$ cat src/rtl/uart_rx_pkg.sv
// Shared types for the UART receiver: FSM state encoding and the byte type.
// Latency: none (types only).
// Backpressure: none (types only).
package uart_rx_pkg;

    localparam int DATA_W = 8;

    typedef logic [DATA_W-1:0] byte_t;

    typedef enum logic [2:0] {
        IDLE,
        START,
        DATA,
        PARITY,
        STOP
    } rx_state_t;

endpackage

$ cat src/rtl/sync_2ff.sv
// Two-flop synchroniser for a single asynchronous bit, with a parameterised reset value.
// Latency: 2 clk cycles.
// Backpressure: none; the output follows the input continuously.
module sync_2ff #(
    parameter logic RST_VAL = 1'b1
) (
    input  logic clk,
    input  logic rst,
    input  logic d,
    output logic q
);

    logic s1_d, s1_q;
    logic s2_d, s2_q;

    always_comb begin
        s1_d = d;
        s2_d = s1_q;
    end

    always_ff @(posedge clk) begin
        if (rst) begin
            s1_q <= RST_VAL;
            s2_q <= RST_VAL;
        end else begin
            s1_q <= s1_d;
            s2_q <= s2_d;
        end
    end

    assign q = s2_q;

endmodule

$ cat src/rtl/uart_rx_fifo_writer.sv
// UART receiver (8N1 / 8E1) that writes each good byte into a downstream FIFO.
// Latency: result registered one cycle after the mid-stop-bit sample (plus 2-cycle rx sync).
// Backpressure: none to the line; a full FIFO drops the byte and pulses overrun.
module uart_rx_fifo_writer
    import uart_rx_pkg::*;
#(
    parameter int CLKS_PER_BIT = 16,
    parameter int PARITY_EN    = 0
) (
    input  logic  clk,
    input  logic  rst,
    input  logic  rx,
    input  logic  fifo_full,
    output logic  fifo_wr,
    output byte_t fifo_data,
    output logic  busy,
    output logic  frame_err,
    output logic  parity_err,
    output logic  overrun
);

    localparam int CW = $clog2(CLKS_PER_BIT);
    localparam logic [CW-1:0] BIT_LAST = CW'(CLKS_PER_BIT - 1);
    localparam logic [CW-1:0] HALF_BIT = CW'(CLKS_PER_BIT / 2 - 1);

    logic rx_s;

    rx_state_t     state_d, state_q;
    logic [CW-1:0] cnt_d, cnt_q;
    logic [2:0]    bit_idx_d, bit_idx_q;
    byte_t         shreg_d, shreg_q;
    logic          par_bad_d, par_bad_q;
    logic          brk_d, brk_q;
    logic          fifo_wr_d, fifo_wr_q;
    byte_t         fifo_data_d, fifo_data_q;
    logic          busy_d, busy_q;
    logic          frame_err_d, frame_err_q;
    logic          parity_err_d, parity_err_q;
    logic          overrun_d, overrun_q;

    sync_2ff #(
        .RST_VAL(1'b1)
    ) u_rx_sync (
        .clk(clk),
        .rst(rst),
        .d  (rx),
        .q  (rx_s)
    );

    always_comb begin
        state_d      = state_q;
        cnt_d        = cnt_q;
        bit_idx_d    = bit_idx_q;
        shreg_d      = shreg_q;
        par_bad_d    = par_bad_q;
        brk_d        = brk_q;
        fifo_data_d  = fifo_data_q;
        fifo_wr_d    = 1'b0;
        frame_err_d  = 1'b0;
        parity_err_d = 1'b0;
        overrun_d    = 1'b0;

        case (state_q)
            IDLE: begin
                // After a framing error the line must go high before a new start is accepted.
                if (rx_s) begin
                    brk_d = 1'b0;
                end else if (!brk_q) begin
                    state_d   = START;
                    cnt_d     = '0;
                    par_bad_d = 1'b0;
                end
            end
            START: begin
                if (cnt_q == HALF_BIT) begin
                    cnt_d     = '0;
                    bit_idx_d = '0;
                    state_d   = rx_s ? IDLE : DATA;
                end else begin
                    cnt_d = cnt_q + 1'b1;
                end
            end
            DATA: begin
                if (cnt_q == BIT_LAST) begin
                    cnt_d            = '0;
                    shreg_d[bit_idx_q] = rx_s;
                    if (bit_idx_q == 3'd7) begin
                        state_d = (PARITY_EN != 0) ? PARITY : STOP;
                    end else begin
                        bit_idx_d = bit_idx_q + 3'd1;
                    end
                end else begin
                    cnt_d = cnt_q + 1'b1;
                end
            end
            PARITY: begin
                if (cnt_q == BIT_LAST) begin
                    cnt_d     = '0;
                    par_bad_d = (^shreg_q) ^ rx_s;
                    state_d   = STOP;
                end else begin
                    cnt_d = cnt_q + 1'b1;
                end
            end
            STOP: begin
                if (cnt_q == BIT_LAST) begin
                    cnt_d   = '0;
                    state_d = IDLE;
                    if (!rx_s) begin
                        frame_err_d = 1'b1;
                        brk_d       = 1'b1;
                    end else if (par_bad_q) begin
                        parity_err_d = 1'b1;
                    end else if (fifo_full) begin
                        overrun_d = 1'b1;
                    end else begin
                        fifo_wr_d   = 1'b1;
                        fifo_data_d = shreg_q;
                    end
                end else begin
                    cnt_d = cnt_q + 1'b1;
                end
            end
            default: begin
                state_d = IDLE;
                cnt_d   = '0;
            end
        endcase

        busy_d = (state_d != IDLE);
    end

    always_ff @(posedge clk) begin
        if (rst) begin
            state_q      <= IDLE;
            cnt_q        <= '0;
            bit_idx_q    <= '0;
            shreg_q      <= '0;
            par_bad_q    <= 1'b0;
            brk_q        <= 1'b0;
            fifo_wr_q    <= 1'b0;
            fifo_data_q  <= '0;
            busy_q       <= 1'b0;
            frame_err_q  <= 1'b0;
            parity_err_q <= 1'b0;
            overrun_q    <= 1'b0;
        end else begin
            state_q      <= state_d;
            cnt_q        <= cnt_d;
            bit_idx_q    <= bit_idx_d;
            shreg_q      <= shreg_d;
            par_bad_q    <= par_bad_d;
            brk_q        <= brk_d;
            fifo_wr_q    <= fifo_wr_d;
            fifo_data_q  <= fifo_data_d;
            busy_q       <= busy_d;
            frame_err_q  <= frame_err_d;
            parity_err_q <= parity_err_d;
            overrun_q    <= overrun_d;
        end
    end

    assign fifo_wr    = fifo_wr_q;
    assign fifo_data  = fifo_data_q;
    assign busy       = busy_q;
    assign frame_err  = frame_err_q;
    assign parity_err = parity_err_q;
    assign overrun    = overrun_q;

endmodule
$ cat config.mk
export PLATFORM = asap7
export DESIGN_NAME = uart_rx_fifo_writer
export DESIGN_NICKNAME = d
export VERILOG_FILES = /design/src/rtl/uart_rx_pkg.sv /design/src/rtl/sync_2ff.sv /design/src/rtl/uart_rx_fifo_writer.sv
export SDC_FILE = /design/constraint.sdc
export NUM_CORES = 1
export LEC_CHECK = 0
export BUFFER_PORTS_ARGS = -buffer_cell BUFx3_ASAP7_75t_R
export CAP_MARGIN = 20
export CORE_ASPECT_RATIO = 1.25
export CORE_UTILIZATION = 60
export CORNER = BC
export CTS_CLUSTER_DIAMETER = 25
export CTS_CLUSTER_SIZE = 10
export DETAILED_ROUTE_END_ITERATION = 8
export PLACE_DENSITY = 0.93
export SYNTH_ARGS = -nofsm -noshare
export SYNTH_HDL_FRONTEND = slang
export SYNTH_HIERARCHICAL = 1
export SYNTH_MINIMUM_KEEP_SIZE = 0
export SYNTH_SLANG_ARGS = --single-unit
$ cat constraint.sdc
# times in ps, capacitances in fF
create_clock -name clk -period 302 [get_ports clk]
set_input_delay 15.1 -clock clk [delete_from_list [all_inputs] [get_ports clk]]
set_output_delay 15.1 -clock clk [all_outputs]
set_load 2 [all_outputs]
==> reports/results.ini <==
[logic_synthesis]
synth_area_leader_cell=DFFHQNx1
yosys_register_bits=35
synth_warnings=33
synth.most_common_cell=DFFHQNx1
synth_common_cells=DFFHQNx1, INVx1, NAND2x1, OA211x2, OR3x1
synthCells=200
synthFlopType=DFFHQNx1
synth_seq_area_share=0.403
syn_area_sq_um=25.4
syn_area_per_cell_sq_um=0.127
async_reset_ff_frac=0
syn_nets=204
synth_cell_types=29
synth_top_area_frac=0.403
ys_top_cells_by_area=DFFHQNx1, OA211x2, NAND2x1

[power_and_ir_drop]
peakVddDrop_uv=7870
p_leak_uw=0.0185
powerDensity_mw_per_mm2=10700

[route]
wl_per_cell_um=1.42
dr_wl_m3_um=206
drc_errors=0
num_vias=1716
ant_nets=0
routed-wl-m4_um=29
drt_iter0_drc=37
m2_length_um=140
first_pass_iters=3
via_per_inst=6.26
wirelength_um=388

[cells_and_area]
diodes=0
final_net_count=225
multiInputGateArea_sq_um=12.9
stdcell_area_sq_um=28.8
drive_above_1_share=0.338
fillCellCount=187
area_growth_syn_to_layout_pct=13.7
regArea_sq_um=10.2

[sta]
finalCritPeriodShare=0.731
whs_ps=3.46
finalClockSkew_ps=3.61
maxSlewViolCount=0
tightestPinTransition_ps=107
finalSetupTns_ps=0
period_minus_slack_ps=221
slew_headroom=0.665
rsz0062_at_grt=false
fmax_mhz=4530
setup_viol=0
hold_violations=0

[die]
initial_utilization=0.625
num_rows=26
die_w_um=7.81
coreArea_sq_um=40.6
dieArea_sq_um=72.4
dieHeight_um=9.27
ios=17

[grt]
overflow=0
track_usage=0.0697
grt_pass1_vias=1562
grt_pass1_wl_um=661
grt_max_degree=27

[placed_design]
port_buffers=16
dp_hpwl_um=280
gp_congestion=0.475
placed_area_sq_um=27.5

[critical_path]
path_max_fanout=12
path_buf_inv=0
cp-end-kind=register
critical_path_required_ps=333
path_class=reg -> reg
cp_cell_sequence=OR4x1 > OR5x1 > OR3x1 > NAND2x1 > OA211x2
critPathLaunchType=register
critPathSlowestCell=OR4x1
cp_top_family=simple AND/OR/NAND/NOR gates
worstPathArrival_ps=252
slowest_delay_ps=56

[min_path]
hold_class=in -> reg

[cts]
holdBufCountCts=6
clockBufferDepth=2
path_clk_slew_ps=26
clk_latency_ps=39
cts_buffers=5
cts_max_level=2
cts_resized=0
post-cts-setup-buffers=0
clock_sinks=35
clock-root-buffer=BUFx2
cts_tree=done

[job]
drv_cap=0

[run_status]
outcome=finished clean

## stage by stage
stage / instances / setup WS, ps / power [uW] / utilization
after global placement: 259 / 84.1 / 198 / 0.679
final: 274 / 81.3 / 310 / 0.711
after CTS: 273 / 83.2 / 310 / 0.709
after global routing: 274 / 76.2 / 318 / 0.711
after floorplan: 200 / 109 / 196 / -
after detailed placement: 259 / 81.6 / 198 / 0.679
## tightest hold or removal path, cell delays in order
cell and delay (ps):
BUFx2 10, BUFx3 11, INVx1 7, AND3x1 12
## metal layers
layer | vias to the layer above | share of wire | track usage
M5 | 0 | 0.028 | 0.0265
M6 | 0 | 0 | 0
M2 | 909 | 0.36 | 0.148
M3 | 75 | 0.53 | 0.141
M4 | 14 | 0.075 | 0.0241
M7 | - | 0 | 0
M1 | 718 | - | -
## cells in the final DEF (no fill, tap or decap), drive strengths merged
cell and count:
AOI211 1, AND4 3, NAND2 25, AO221 1
OR4 5, AO21 7, OA21 5, AND5 2
AND3 9, OR2 3, NOR2 8, AOI21 2
OA211 19, OAI21 2, OR5 4, DFFHQN 35
INV 34, AO32 2, NOR3 1, BUF 31
OR3 11, XNOR2 8, AND2 4
## worst paths after layout
kind	depth (start not counted)	slack (ps)	from	end
worst max-delay path	5	81	cnt_q[0]$_SDFFE_PP0P_	shreg_q[2]$_SDFFE_PP0P_
worst min-delay path	4	3	fifo_full	fifo_wr$_SDFF_PP0_
worst max register to register	5	81	cnt_q[0]$_SDFFE_PP0P_	shreg_q[2]$_SDFFE_PP0P_
worst min register to register	1	31	u_rx_sync/s1_q$_SDFF_PP1_	u_rx_sync/q$_SDFF_PP1_
## final cells by class
class | count | share of cell area
tap | 52 | 0.0526
inverter | 33 | 0.0506
clock inverter | 1 | 0.00253
timing repair buffer | 24 | 0.0693
multi-input combinational | 122 | 0.446
clock buffer | 7 | 0.0248
sequential | 35 | 0.354
## registers in the layout, indices dropped and copies added, names as in the netlist, 3 cells and up
register / flops
cnt_q: 4
shreg_q: 8
bit_idx_q: 3
state_q: 3
fifo_data: 8
## report_power, final
group          switching, uW  leakage, uW  internal [uW]
combinational           9.41       0.0122           7.42
clock                   61.9     0.000582           54.4
sequential              1.64      0.00571            175
total                   73.0       0.0185            237
## kinds of logic after synthesis
logic type | synth area share
AOI/OAI and AO/OA | 0.172
xor gates and xnor gates | 0.0506
buffers and inverters | 0.0903
DFF | 0.403
and+or+nand+nor | 0.285
Power figures use the tool's default switching activity.
